==> config.mk <==
export PLATFORM = asap7
export DESIGN_NAME = ps2_host_tx
export DESIGN_NICKNAME = d
export VERILOG_FILES = /design/src/rtl/ps2_host_tx.sv
export SDC_FILE = /design/constraint.sdc
export NUM_CORES = 1
export LEC_CHECK = 0
export BUFFER_PORTS_ARGS = -buffer_cell BUFx2_ASAP7_75t_R
export CAP_MARGIN = 10
export CORE_UTILIZATION = 35
export CORNER = WC
export DETAILED_ROUTE_END_ITERATION = 8
export HOLD_SLACK_MARGIN = 15.0
export MAX_ROUTING_LAYER = M5
export PLACE_DENSITY = 0.53
export SETUP_SLACK_MARGIN = 20.0
export SYNTH_ARGS = -nofsm -noshare
export SYNTH_HDL_FRONTEND = slang
export SYNTH_SLANG_ARGS = --single-unit
==> constraint.sdc <==
# times in ps, capacitances in fF
create_clock -name sysClock -period 570 [get_ports sysClock]
set_input_delay 28.5 -clock sysClock [delete_from_list [all_inputs] [get_ports sysClock]]
set_output_delay 28.5 -clock sysClock [all_outputs]
set_load 1 [all_outputs]
==> src/rtl/ps2_host_tx.sv <==
// Host-to-device PS/2 transmitter: inhibits the bus, issues request-to-send, shifts one
// command byte out on device clock falls and checks the device acknowledge.
module ps2_host_tx #(
  parameter int unsigned INHIBIT_CYCLES = 6000,
  parameter int unsigned TIMEOUT_CYCLES = 1000000
) (
  input  logic       sysClock,
  input  logic       sysReset_n,
  input  logic [7:0] txData,
  input  logic       txValid,
  output logic       txReady,
  output logic       busy,
  output logic       txDone,
  output logic       txError,
  input  logic       keyClkIn,
  input  logic       keyDataIn,
  output logic       keyClkDriveLow,
  output logic       keyDataDriveLow
);

  localparam int unsigned InhW = $clog2(INHIBIT_CYCLES + 1);
  localparam int unsigned ToW  = $clog2(TIMEOUT_CYCLES + 1);
  localparam logic [InhW-1:0] InhLast = InhW'(INHIBIT_CYCLES - 1);
  localparam logic [ToW-1:0]  ToLast  = ToW'(TIMEOUT_CYCLES - 1);

  localparam logic [2:0] IDLE      = 3'd0;
  localparam logic [2:0] INHIBIT   = 3'd1;
  localparam logic [2:0] RTS       = 3'd2;
  localparam logic [2:0] SEND      = 3'd3;
  localparam logic [2:0] WAIT_IDLE = 3'd4;

  logic [2:0]      state;
  logic            clkMeta, clkSync, clkPrev, dataMeta, dataSync;
  logic            clkFall, timeoutHit;
  logic [InhW-1:0] inhCnt;
  logic [ToW-1:0]  toCnt;
  logic [3:0]      bitCnt, bitNext;
  logic [7:0]      shiftReg;
  logic            parityBit, ackSeen;

  // Idle-high synchronizers so reset never fakes a clock fall.
  always_ff @(posedge sysClock or negedge sysReset_n) begin
    if (!sysReset_n) begin
      clkMeta  <= 1'b1;
      clkSync  <= 1'b1;
      clkPrev  <= 1'b1;
      dataMeta <= 1'b1;
      dataSync <= 1'b1;
    end else begin
      clkMeta  <= keyClkIn;
      clkSync  <= clkMeta;
      clkPrev  <= clkSync;
      dataMeta <= keyDataIn;
      dataSync <= dataMeta;
    end
  end

  assign clkFall    = clkPrev & ~clkSync;
  assign timeoutHit = ((state == SEND) || (state == WAIT_IDLE)) && (toCnt == ToLast);
  assign bitNext    = bitCnt + 4'd1;
  assign txReady    = (state == IDLE);
  assign busy       = (state != IDLE);

  always_ff @(posedge sysClock or negedge sysReset_n) begin
    if (!sysReset_n) begin
      state           <= IDLE;
      inhCnt          <= '0;
      toCnt           <= '0;
      bitCnt          <= 4'd0;
      shiftReg        <= 8'h00;
      parityBit       <= 1'b0;
      ackSeen         <= 1'b0;
      keyClkDriveLow  <= 1'b0;
      keyDataDriveLow <= 1'b0;
      txDone          <= 1'b0;
      txError         <= 1'b0;
    end else begin
      txDone  <= 1'b0;
      txError <= 1'b0;
      if (timeoutHit) begin
        // Timeout wins over a coincident clock fall.
        keyClkDriveLow  <= 1'b0;
        keyDataDriveLow <= 1'b0;
        txDone          <= 1'b1;
        txError         <= 1'b1;
        state           <= IDLE;
      end else begin
        case (state)
          IDLE: begin
            keyClkDriveLow  <= 1'b0;
            keyDataDriveLow <= 1'b0;
            if (txValid) begin
              shiftReg       <= txData;
              parityBit      <= ~^txData;
              bitCnt         <= 4'd0;
              inhCnt         <= '0;
              ackSeen        <= 1'b0;
              keyClkDriveLow <= 1'b1;
              state          <= INHIBIT;
            end
          end
          INHIBIT: begin
            if (inhCnt == InhLast) begin
              keyDataDriveLow <= 1'b1;
              state           <= RTS;
            end else begin
              inhCnt <= inhCnt + 1'b1;
            end
          end
          RTS: begin
            // Data stays low as the start bit once the clock is released.
            keyClkDriveLow <= 1'b0;
            toCnt          <= '0;
            state          <= SEND;
          end
          SEND: begin
            toCnt <= toCnt + 1'b1;
            if (clkFall) begin
              if (bitCnt != 4'd11) bitCnt <= bitNext;
              if (bitNext <= 4'd8) begin
                keyDataDriveLow <= ~shiftReg[0];
                shiftReg        <= {1'b0, shiftReg[7:1]};
              end else if (bitNext == 4'd9) begin
                keyDataDriveLow <= ~parityBit;
              end else if (bitNext == 4'd10) begin
                keyDataDriveLow <= 1'b0;
              end else begin
                ackSeen         <= ~dataSync;
                keyDataDriveLow <= 1'b0;
                state           <= WAIT_IDLE;
              end
            end
          end
          WAIT_IDLE: begin
            keyClkDriveLow  <= 1'b0;
            keyDataDriveLow <= 1'b0;
            toCnt           <= toCnt + 1'b1;
            if (clkSync && dataSync) begin
              txDone  <= 1'b1;
              txError <= ~ackSeen;
              state   <= IDLE;
            end
          end
          default: begin
            keyClkDriveLow  <= 1'b0;
            keyDataDriveLow <= 1'b0;
            state           <= IDLE;
          end
        endcase
      end
    end
  end

endmodule

# --- Yosys cells after proc, flatten, opt, wreduce, memory -nomap -nowiden ---
# Cells that the tools add are included.
totals:
  ff_bits: 59
  in_bits: 13
  out_inout_bits: 6
classes:
  n_eq_ne: 26
  reduce_logical: 19
  n_mux: 42
  n_addsub: 3
  bitwise_logic: 7
  order_cmp: 1
ops:
  columns: ["op", "n"]
  rows:
  - ["20-bit case mux with 2 select lines", 1]
  - ["13-bit two-way mux", 2]
  - ["13-bit case mux with 2 select lines", 1]
  - ["3-bit two-way mux", 8]
  - ["8-bit two-way mux", 3]
  - ["20-bit by 1-bit adder with 20-bit output (second input constant)", 1]
  - ["20-bit == test (second input constant)", 1]
  - ["1-bit two-way mux", 18]
  - ["8-bit case mux with 2 select lines", 1]
  - ["3-bit inequality test (second input constant)", 5]
  - ["3-bit case mux with 5 select lines", 1]
  - ["2-bit inequality test (second input constant)", 7]
  - ["7-bit AND reduction", 2]
  - ["13-bit by 1-bit adder with 13-bit output (second input constant)", 1]
  - ["13-bit == test (second input constant)", 1]
  - ["4-bit two-way mux", 3]
  - ["5-bit AND reduction", 2]
  - ["4-bit == test (second input constant)", 2]
  - ["4-bit case mux with 2 select lines", 1]
  - ["8-bit XNOR reduction", 1]
  - ["3-bit by 2-bit == test with 1-bit output (second input constant)", 2]
  - ["2-bit by 1-bit inequality test with 1-bit output (second input constant)", 3]
  - ["3-bit by 2-bit inequality test with 1-bit output (second input constant)", 2]
  - ["1-bit NOT", 6]
  - ["17 further kinds", 23]

# --- Longest topological paths before layout ---
# Gate-level depths: netlist (run 1).
depth:
  depth_word: 8
  mapped_depth: 10
  ltp_nobuf: 6

# --- Worst setup path after synthesis (run 1) ---
# Ideal clock, no wire load.
synth_timing:
  path_type: "reg-to-reg"
  startpoint: "register toCnt[0]"
  endpoint: "register toCnt[17]"
  required_ps: 530.9
  period_less_slack_ps: 538.1
  stages_incl_launch_ff: 8
  path_slack_ps: 31.9
  arrival_ps: 498.9
  path_cell_list: "DFFASRHQNx1 OR4x2 OR5x1 BUFx6f OR3x1 OR3x1 OR4x1 OAI21x1"
synth_between:
  elab_chain_len: 4
  elab_cells_between_ends: 6
synth_lines:
  columns: ["element", "line_no", "text"]
  rows:
  - ["start, declared", "36", "logic [ToW-1:0] toCnt;"]
  - ["start signal, assigned", "117", "toCnt <= toCnt + 1'b1;"]
  - ["start signal, assigned", "137", "toCnt <= toCnt + 1'b1;"]
  - ["parallel branches: the longest is 4 deep, another holds 20-bit by 1-bit adder with 20-bit output", null, null]
# Several ways; the timed one is not identified.
# A chain may end at the register's enable or synchronous reset.

# --- Worst setup path in the final report (run 1) ---
layout_timing:
  startpoint: "register toCnt[2]"
  endpoint: "register toCnt[17]"
# The elaborated chain is that of the path after synthesis.

==> results of run 1 <==
layer usage:
layer  vias up  wire length, um  share of wire [%]  GRT usage (%)
M7           -                0                  0              -
M6           0                0                  0              -
M5           0               20                2.2          1.884
M4          20               57                6.3          1.929
M3         122              450                 49          12.16
M2        1920              383                 42          14.62
M1        1346                -                  -              -
final timing paths:
check                                           to  slack [ps]
hold / removal             shiftReg[0]$_DFFE_PN0P_          30
max in group asynchronous    inhCnt[9]$_DFFE_PN0P_         480
setup reg to reg             toCnt[17]$_DFFE_PN0P_          40
min in group asynchronous    bitCnt[1]$_DFFE_PN0P_          39
setup / recovery             toCnt[17]$_DFFE_PN0P_          40
hold reg to reg                 dataSync$_DFF_PN1_          65
final cells by class:
cell class,count,share of cell area (%)
flip-flops and latches,59,37.97
tie cells,59,4.381
clock buffers,15,3.144
inverters,34,2.525
repair buffers,55,7.351
multi-input cells,232,40.37
well taps,86,4.257
worst register-to-register path: stages, from the launching register on:
cell and delay (ps):
DFFASRHQNx1 108, OR4x2 91, OR5x1 96, OR3x1 64, OR3x1 57, OR4x1 66, OAI21x1 14
where the power goes:
| group | internal, mW | switching [mW] | total, mW | leakage, nW |
|---|---|---|---|---|
| logic | 0.0777 | 0.0837 | 0.162 | 426 |
| registers | 0.0989 | 0.0162 | 0.115 | 123 |
| clock network | 0.0465 | 0.0331 | 0.0796 | 32.8 |
| total | 0.223 | 0.133 | 0.357 | 581 |
what timing repair did:
action                                  in CTS  in global routing
endpoints found under the setup margin       0                  8
endpoints found under the hold margin       55                  0
hold buffers                                23                  0
cell families after synthesis:
| family | share of synthesized area [%] |
|---|---|
| AND/OR/NAND/NOR | 22.99 |
| AO/OA/AOI/OAI | 22.02 |
| flip-flops | 45.10 |
| buffers and inverters | 6.880 |
| XOR/XNOR | 2.911 |
| other | 0.08821 |
state kept, by name, summed over array words and instances, names as in the netlist, 3 cells and up:
signal / count
bitCnt: 4
inhCnt: 13
shiftReg: 8
state: 3
toCnt: 20
placed cells by master, fill, tap and decap left out, types with 7 or more instances in the layout:
cell type    synthesis  routed
AO21x1              29      28
TIEHIx1              1      59
OA21x2              18      18
OR4x1                7       7
OR2x2                8       8
NOR2x1              18      18
AND2x2              13      13
OAI21x1             22      22
AND3x1              19      19
OR3x1               25      25
AOI21x1              9       9
BUFx4                1       9
DFFASRHQNx1         59      59
XNOR2x2              8       8
NAND2x1             17      17
OA211x2              9       9
BUFx2               17      51
INVx1               34      34
==> flow_summary.yaml, run 1 <==
layout:
  fin_util_pct: 42.90
  fillers: 726
  stdcell_area_um2: 58.90
  antenna_cells: 0
  multi_input_area_um2: 23.78
  layout-drive-gt1-share_pct: 30.18
  nets: 463
  syn_to_final_growth_pct: 18.79
  fin_cells: 540
  seq_area_um2: 22.37
drt:
  wire_per_inst_um: 1.689
  drtAntennaViolNets: 0
  detail_route.first_pass.iterations: 3
  drc_errors: 0
  drtIter0Drc: 108
  wl_um: 912
  avgViaCountPerCell: 6.311
  vias: 3408
critical_path:
  rr_startpoint: "toCnt[2]$_DFFE_PN0P_"
  critPathBufInv: 0
  crit_slowest_cell: "DFFASRHQNx1"
  path_delay_family: "simple AND/OR/NAND/NOR gates"
  required_ps: 626
  crit_top_cell: "OR3x1"
  path_class: "reg -> reg"
  r2r_cells: 6
  arrival_ps: 586
  endpoint_kind: "flop"
  start_kind: "flop"
  startpoint: "toCnt[2]$_DFFE_PN0P_"
  crit_chain: "OR4x2, OR5x1, OR3x1, OR3x1, OR4x1, OAI21x1"
  crit_fanout: 7
  crit_path_max_incr_delay_ps: 108
  cp.depth: 6
placement:
  dp.cells: 502
  place_congestion: 0.5604
  hpwl_um: 632
  dp_slack_ps: 37.84
  post_dp_cell_area_um2: 55.29
  port_buffers: 18
power:
  irDropWorstVdd_uv: 1531
  powerDensity_nw_per_um2: 6055
  p_leak_nw: 581.3
  p_total_uw: 356.7
hold_path:
  hp-class: "in -> reg"
  hp-start: "txData[0]"
  hold_depth: 4
global_route:
  grt_max_degree: 39
  grt_pass1_wl_um: 1541
  grt_use_total_pct: 8.141
  grt.overflow.total: 0
  grt_pass1_vias: 3193
floorplanning:
  ioPinCount: 19
  core_area_um2: 137.3
  die_area_um2: 193.3
  start_util_pct: 36.12
  die_h_um: 13.90
  die_x_um: 13.90
  rows: 43
synthesis:
  netlist_area_um2: 49.59
  synth_seq_cells: 59
  ys_seq_area_share_pct: 45.10
  postSynthAreaPerCell_um2: 0.1421
  yosysTopAreaCellShare_pct: 45.10
  yosys_warnings: 1
  yosysMostFrequentCell: "DFFASRHQNx1"
  synthTopCellsByArea: "DFFASRHQNx1, OAI21x1, AO21x1"
  netlist_instances: 349
  synth_common_cells: "DFFASRHQNx1, INVx1, AO21x1"
  synth_flop_cell: "DFFASRHQNx1"
  async_reset_ff_share_pct: 100.0
  yosysUniqueCellTypes: 37
  synth_top_area_cell: "DFFASRHQNx1"
clock_tree:
  ctsRootBufferMaster: "BUFx4"
  htree_num_levels: 3
  postCtsSetupBuffers: 0
  clockBufferDepth: 2
  cts_sinks: 59
  cts_tree: "done"
  clk_pin_slew_ps: 31
  clk_latency_ps: 89
  cts_buffers: 9
sta:
  rsz0062_at_grt: "false"
  fin_hold_ws_ps: 30.32
  fin_crit_sh_pct: 93.01
  slew_violations: 0
  layout_setup_ws_ps: 39.87
  min_period_ps: 530.1
  tns_ps: 0
  fmaxAchievable_mhz: 1886
  hold_viol: 0
  worst_pin_slew_ps: 127.3
  finClkSkew_ps: 6.327
  setup_viol: 0
  relSlewSlack_pct: 60.21
run_status:
  status: "finished clean"
job:
  max_cap_violations: 0
No activity file was read; power rests on OpenSTA's default activity.
==> inputs of run 2 (changes only) <==
--- a/config.mk
+++ b/config.mk
@@ -5,6 +5,7 @@
 export SDC_FILE = /design/constraint.sdc
 export NUM_CORES = 1
 export LEC_CHECK = 0
+export ABC_AREA = 1
 export BUFFER_PORTS_ARGS = -buffer_cell BUFx2_ASAP7_75t_R
 export CAP_MARGIN = 10
 export CORE_UTILIZATION = 35
==> flow_summary.yaml, run 2 <==
run_status:
  status: "finished clean"
sta:
  rsz0062_at_grt: "false"
  hold_viol: 0
  fin_crit_sh_pct: 90.97
  relSlewSlack_pct: 59.28
  finClkSkew_ps: 5.728
  worst_pin_slew_ps: 130.3
  setup_viol: 0
  fmaxAchievable_mhz: 1929
  fin_hold_ws_ps: 30.78
  min_period_ps: 518.5
  tns_ps: 0
  slew_violations: 0
floorplanning:
  start_util_pct: 36.12
  die_x_um: 14.75
  die_h_um: 14.75
  core_area_um2: 157.6
  ioPinCount: 19
  die_area_um2: 217.7
  rows: 46
synthesis:
  synthTopCellsByArea: "DFFASRHQNx1, NOR2x1, OAI21x1"
  synth_flop_cell: "DFFASRHQNx1"
  netlist_area_um2: 56.94
  yosysMostFrequentCell: "DFFASRHQNx1"
  yosysTopAreaCellShare_pct: 39.28
  synth_common_cells: "DFFASRHQNx1, NOR2x1, INVx1"
  yosysUniqueCellTypes: 34
  synth_top_area_cell: "DFFASRHQNx1"
  yosys_warnings: 1
  ys_seq_area_share_pct: 39.28
  async_reset_ff_share_pct: 100.0
  postSynthAreaPerCell_um2: 0.1389
  synth_seq_cells: 59
  netlist_instances: 410
critical_path:
  path_class: "reg -> reg"
  start_kind: "flop"
  r2r-end: "shiftReg[7]$_DFFE_PN0P_"
  rr_startpoint: "state[1]$_DFFE_PN0P_"
  regToRegSetupSlack_ps: 51
  crit_fanout: 8
  endpoint_kind: "flop"
  r2r_cells: 9
  arrival_ps: 579
  required_ps: 631
layout:
  nets: 534
  layout_common_cells: "DFFASRHQNx1, TIEHIx1, NOR2x1"
  largest_register_ffs: 20
  largest-register: "toCnt"
  largestRegisters: "toCnt: 20 flops, inhCnt: 13 flops, shiftReg: 8 flops"
  syn_to_final_growth_pct: 17.36
  fillers: 817
  layout-drive-gt1-share_pct: 24.90
  antenna_cells: 0
drt:
  drt-m2-wl_um: 451
  drtIter0Drc: 79
  wl_m3_um: 503
  detail_route.first_pass.iterations: 3
  drtAntennaViolNets: 0
  wl_um: 1022
  vias: 3802
  avgViaCountPerCell: 6.152
  wire_per_inst_um: 1.654
  wl_m4_um: 42
  drc_errors: 0
global_route:
  grt.overflow.total: 0
  grt_pass1_wl_um: 1714
  grt_max_degree: 37
  grt_pass1_vias: 3527
  grt_use_total_pct: 8.252
power:
  p_leak_nw: 739.2
  powerDensity_nw_per_um2: 2356
  irDropWorstVdd_uv: 659.7
clock_tree:
  postCtsSetupBuffers: 0
  cts_sinks: 59
  ctsRootBufferMaster: "BUFx4"
  clk_pin_slew_ps: 31
  clk_latency_ps: 90
  cts_tree: "done"
  clockBufferDepth: 2
  htree_num_levels: 3
  cts_buffers: 9
job:
  max_cap_violations: 0
hold_path:
  hp-class: "in -> async"
placement:
  port_buffers: 18
  place_congestion: 0.5893
  hpwl_um: 740.1
## run 2: cell type report
cell class / count / area [um^2] / area share, %
Timing Repair Buffer: 52 / 3.893 / 5.826
Sequential cell: 59 / 22.37 / 33.47
Multi-Input combinational cell: 287 / 30.90 / 46.24
Tie cell: 59 / 2.581 / 3.862
Inverter: 53 / 2.435 / 3.644
Tap cell: 92 / 2.683 / 4.015
Clock buffer: 16 / 1.968 / 2.946
## run 2: cells by family after synthesis
kind of cell / after synthesis / share of synthesized area [%]
simple gates: 156 / 26.97
compound gates: 113 / 22.23
buf+inv: 63 / 6.376
flops: 59 / 39.28
xor+xnor: 18 / 5.070
other cells: 1 / 0.07682
## run 2: worst max-delay path: stages, from the launching register on
cell and delay, ps:
DFFASRHQNx1 128, INVx2 45, NOR2x2 44, NAND2x1 47
NAND2x1 25, OAI21x1 31, BUFx2 62, NOR2x2 41
OAI22x1 28, BUFx2 33
## run 2: what timing repair did
action                                  4_1_cts  5_1_grt
hold buffers                                 26        0
endpoints found under the setup margin        0        0
endpoints found under the hold margin        53        0
## run 2: routing by layer
layer,vias to the layer above,part of all wire [%],track usage (%)
M7,-,0,-
M5,0,2.4,2.239
M1,1500,-,-
M6,0,0,-
M3,101,49,12.30
M2,2177,44,14.79
M4,24,4.1,1.668
## run 2: how the worst max path moves through the flow
stage,startpoint,to
2_1_floorplan,toCnt[0]$_DFFE_PN0P_,toCnt[14]$_DFFE_PN0P_
3_3_place_gp,state[1]$_DFFE_PN0P_,inhCnt[3]$_DFFE_PN0P_
3_5_place_dp,state[1]$_DFFE_PN0P_,inhCnt[1]$_DFFE_PN0P_
4_1_cts,state[1]$_DFFE_PN0P_,shiftReg[7]$_DFFE_PN0P_
5_1_grt,state[1]$_DFFE_PN0P_,shiftReg[7]$_DFFE_PN0P_
6_report,state[1]$_DFFE_PN0P_,shiftReg[7]$_DFFE_PN0P_
## run 2: per-stage QoR
step                      worst slack, ps  instance area [um^2]  utilization [%]  std cells  power, mW
after floorplan                     126.2                 59.47                -        468    0.06947
final                               51.47                 66.82            42.40        618     0.1574
after CTS                           48.73                 66.82            42.40        618     0.1593
after global placement              74.25                 62.88            39.90        576    0.07336
after detailed placement            73.33                 62.88            39.90        576    0.07342
after global routing                27.82                 66.82            42.40        618     0.1637
## run 2: report_power, final
group / internal [mW] / switching [mW]
Sequential: 0.0603 / 0.000174
Clock: 0.0488 / 0.0344
Combinational: 0.00601 / 0.00707
Total: 0.115 / 0.0416
==> inputs of run 3 (changes only) <==
--- a/config.mk
+++ b/config.mk
@@ -10,6 +10,7 @@
 export CAP_MARGIN = 10
 export CORE_UTILIZATION = 35
 export CORNER = WC
+export CTS_BUF_LIST = BUFx8_ASAP7_75t_R
 export DETAILED_ROUTE_END_ITERATION = 8
 export HOLD_SLACK_MARGIN = 15.0
 export MAX_ROUTING_LAYER = M5
==> flow_summary.yaml, run 3 (synthesis gave the netlist of run 2 again) <==
clock_tree:
  cts_tree: "done"
  cts_buffers: 9
  post_cts_resize_count: 0
  postCtsSetupBuffers: 0
  clockBufferDepth: 2
  htree_num_levels: 3
  hold_buffers: 13
  clk_latency_ps: 75
  clk_pin_slew_ps: 21
  cts_sinks: 59
  ctsRootBufferMaster: "BUFx8"
hold_path:
  hp-class: "in -> reg"
  hold_depth: 3
  worstHoldEndpoint: "keyClkDriveLow$_DFFE_PN0P_"
  hp-start: "txValid"
power:
  seqPwrFrac_pct: 35.8
  irDropWorstVdd_uv: 834.3
  p_sw_uw: 42.81
  clockPowerShare_pct: 57.0
  intPower_uw: 126.5
  comb_power_share_pct: 7.2
  p_sw_share_pct: 25.17
  p_leak_nw: 735.2
  powerDensity_nw_per_um2: 2567
  p_total_uw: 170.0
sta:
  setup_viol: 0
  finClkSkew_ps: 3.954
  tns_ps: 0
  slew_violations: 0
  worst_pin_slew_ps: 187.0
  fin_crit_sh_pct: 90.45
  layout_setup_ws_ps: 54.45
  min_period_ps: 515.6
  rsz0062_at_grt: "false"
  fmaxAchievable_mhz: 1940
  hold_viol: 0
  relSlewSlack_pct: 41.55
critical_path:
  crit_fanout: 8
  arrival_ps: 560
  crit_path_max_incr_delay_ps: 124
  r2r-end: "shiftReg[7]$_DFFE_PN0P_"
  rr_startpoint: "state[1]$_DFFE_PN0P_"
  path_class: "reg -> reg"
  crit_slowest_cell: "DFFASRHQNx1"
  regToRegSetupSlack_ps: 54
  start_kind: "flop"
  critPathBufInv: 3
  required_ps: 615
  endpoint_kind: "flop"
  path_delay_family: "simple AND/OR/NAND/NOR gates"
  r2r_cells: 9
  crit_chain: "INVx2, NOR2x2, NAND2x1, NAND2x1, OAI21x1, BUFx2, NOR2x2, OAI22x1, BUFx2"
drt:
  detail_route.first_pass.iterations: 3
  vias: 3716
  drc_errors: 0
  drtAntennaViolNets: 0
  avgViaCountPerCell: 6.142
  drtIter0Drc: 57
  wire_per_inst_um: 1.640
  wl_um: 992
layout:
  layout_common_cells: "DFFASRHQNx1, TIEHIx1, NOR2x1"
  layout-drive-gt1-share_pct: 22.61
  antenna_cells: 0
  largest-register: "toCnt"
  largest_register_ffs: 20
  stdcell_area_um2: 66.25
  multi_input_area_um2: 30.90
  seq_area_um2: 22.37
  largestRegisters: "toCnt: 20 flops, inhCnt: 13 flops, shiftReg: 8 flops"
  syn_to_final_growth_pct: 16.36
  fillers: 814
  fin_cells: 605
  nets: 521
floorplanning:
  die_h_um: 14.75
  ioPinCount: 19
  start_util_pct: 36.12
  core_area_um2: 157.6
  die_x_um: 14.75
  rows: 46
  die_area_um2: 217.7
global_route:
  grt_max_degree: 36
  grt_use_total_pct: 8.031
  grt_pass1_vias: 3510
  grt.overflow.total: 0
  grt_pass1_wl_um: 1677
placement:
  post_dp_cell_area_um2: 62.88
  dp.cells: 576
  port_buffers: 18
  dp_slack_ps: 73.33
  hpwl_um: 740.1
  place_congestion: 0.5893
job:
  max_cap_violations: 0
run_status:
  status: "finished clean"
run 3: cell types whose count changed in the layout (fill, tap and decap cells not counted):
cell / previous run / this run
BUFx4: 9 / 0
BUFx8: 4 / 13
BUFx6f: 1 / 0
BUFx10: 1 / 0
BUFx2: 51 / 37
INVx1: 46 / 48
INVx2: 6 / 7
run 3: stage by stage:
| step | utilization [%] | hold slack (ps) |
|---|---|---|
| 3_5_place_dp | 39.90 | 35.41 |
| 4_1_cts | 42.04 | 18.48 |
| 6_report | 42.04 | 21.19 |
| 5_1_grt | 42.04 | 19.23 |
| 2_1_floorplan | - | -14.34 |
| 3_3_place_gp | 39.90 | 35.42 |
run 3: power groups by stage:
stage          Sequential, mW  Combinational (mW)  Clock (mW)
3_3_place_gp           0.0622              0.0111           0
4_1_cts                0.0609              0.0123      0.0988
5_1_grt                0.0608              0.0131       0.103
6_report               0.0609              0.0122      0.0969
2_1_floorplan          0.0622             0.00725           0
3_5_place_dp           0.0622              0.0112           0
run 3: how the worst max path moves through the flow:
stage / from / endpoint / cells past startpoint
after floorplan: toCnt[0]$_DFFE_PN0P_ / toCnt[14]$_DFFE_PN0P_ / 9
after global placement: state[1]$_DFFE_PN0P_ / inhCnt[3]$_DFFE_PN0P_ / 8
after detailed placement: state[1]$_DFFE_PN0P_ / inhCnt[1]$_DFFE_PN0P_ / 8
after CTS: state[1]$_DFFE_PN0P_ / shiftReg[7]$_DFFE_PN0P_ / 9
after global routing: state[1]$_DFFE_PN0P_ / shiftReg[7]$_DFFE_PN0P_ / 9
final: state[1]$_DFFE_PN0P_ / shiftReg[7]$_DFFE_PN0P_ / 9
run 3: final cells by class:
class,count,share of cell area [%]
multi-input combinational,287,46.63
sequential,59,33.76
timing repair buffer,39,4.335
tap,92,4.049
tie,59,3.895
inverter,53,3.675
clock buffer,13,3.433
clock inverter,3,0.2201
run 3: worst min-delay path, stage by stage:
cell,delay [ps]
BUFx2,23
BUFx2,32
AO22x1,34
run 3: metal layers:
| metal | routed length [um] | GRT usage (%) |
|---|---|---|
| M2 | 434 | 14.31 |
| M3 | 494 | 11.95 |
| M4 | 40 | 1.612 |
| M5 | 23 | 2.297 |
| M6 | 0 | - |
| M7 | 0 | - |
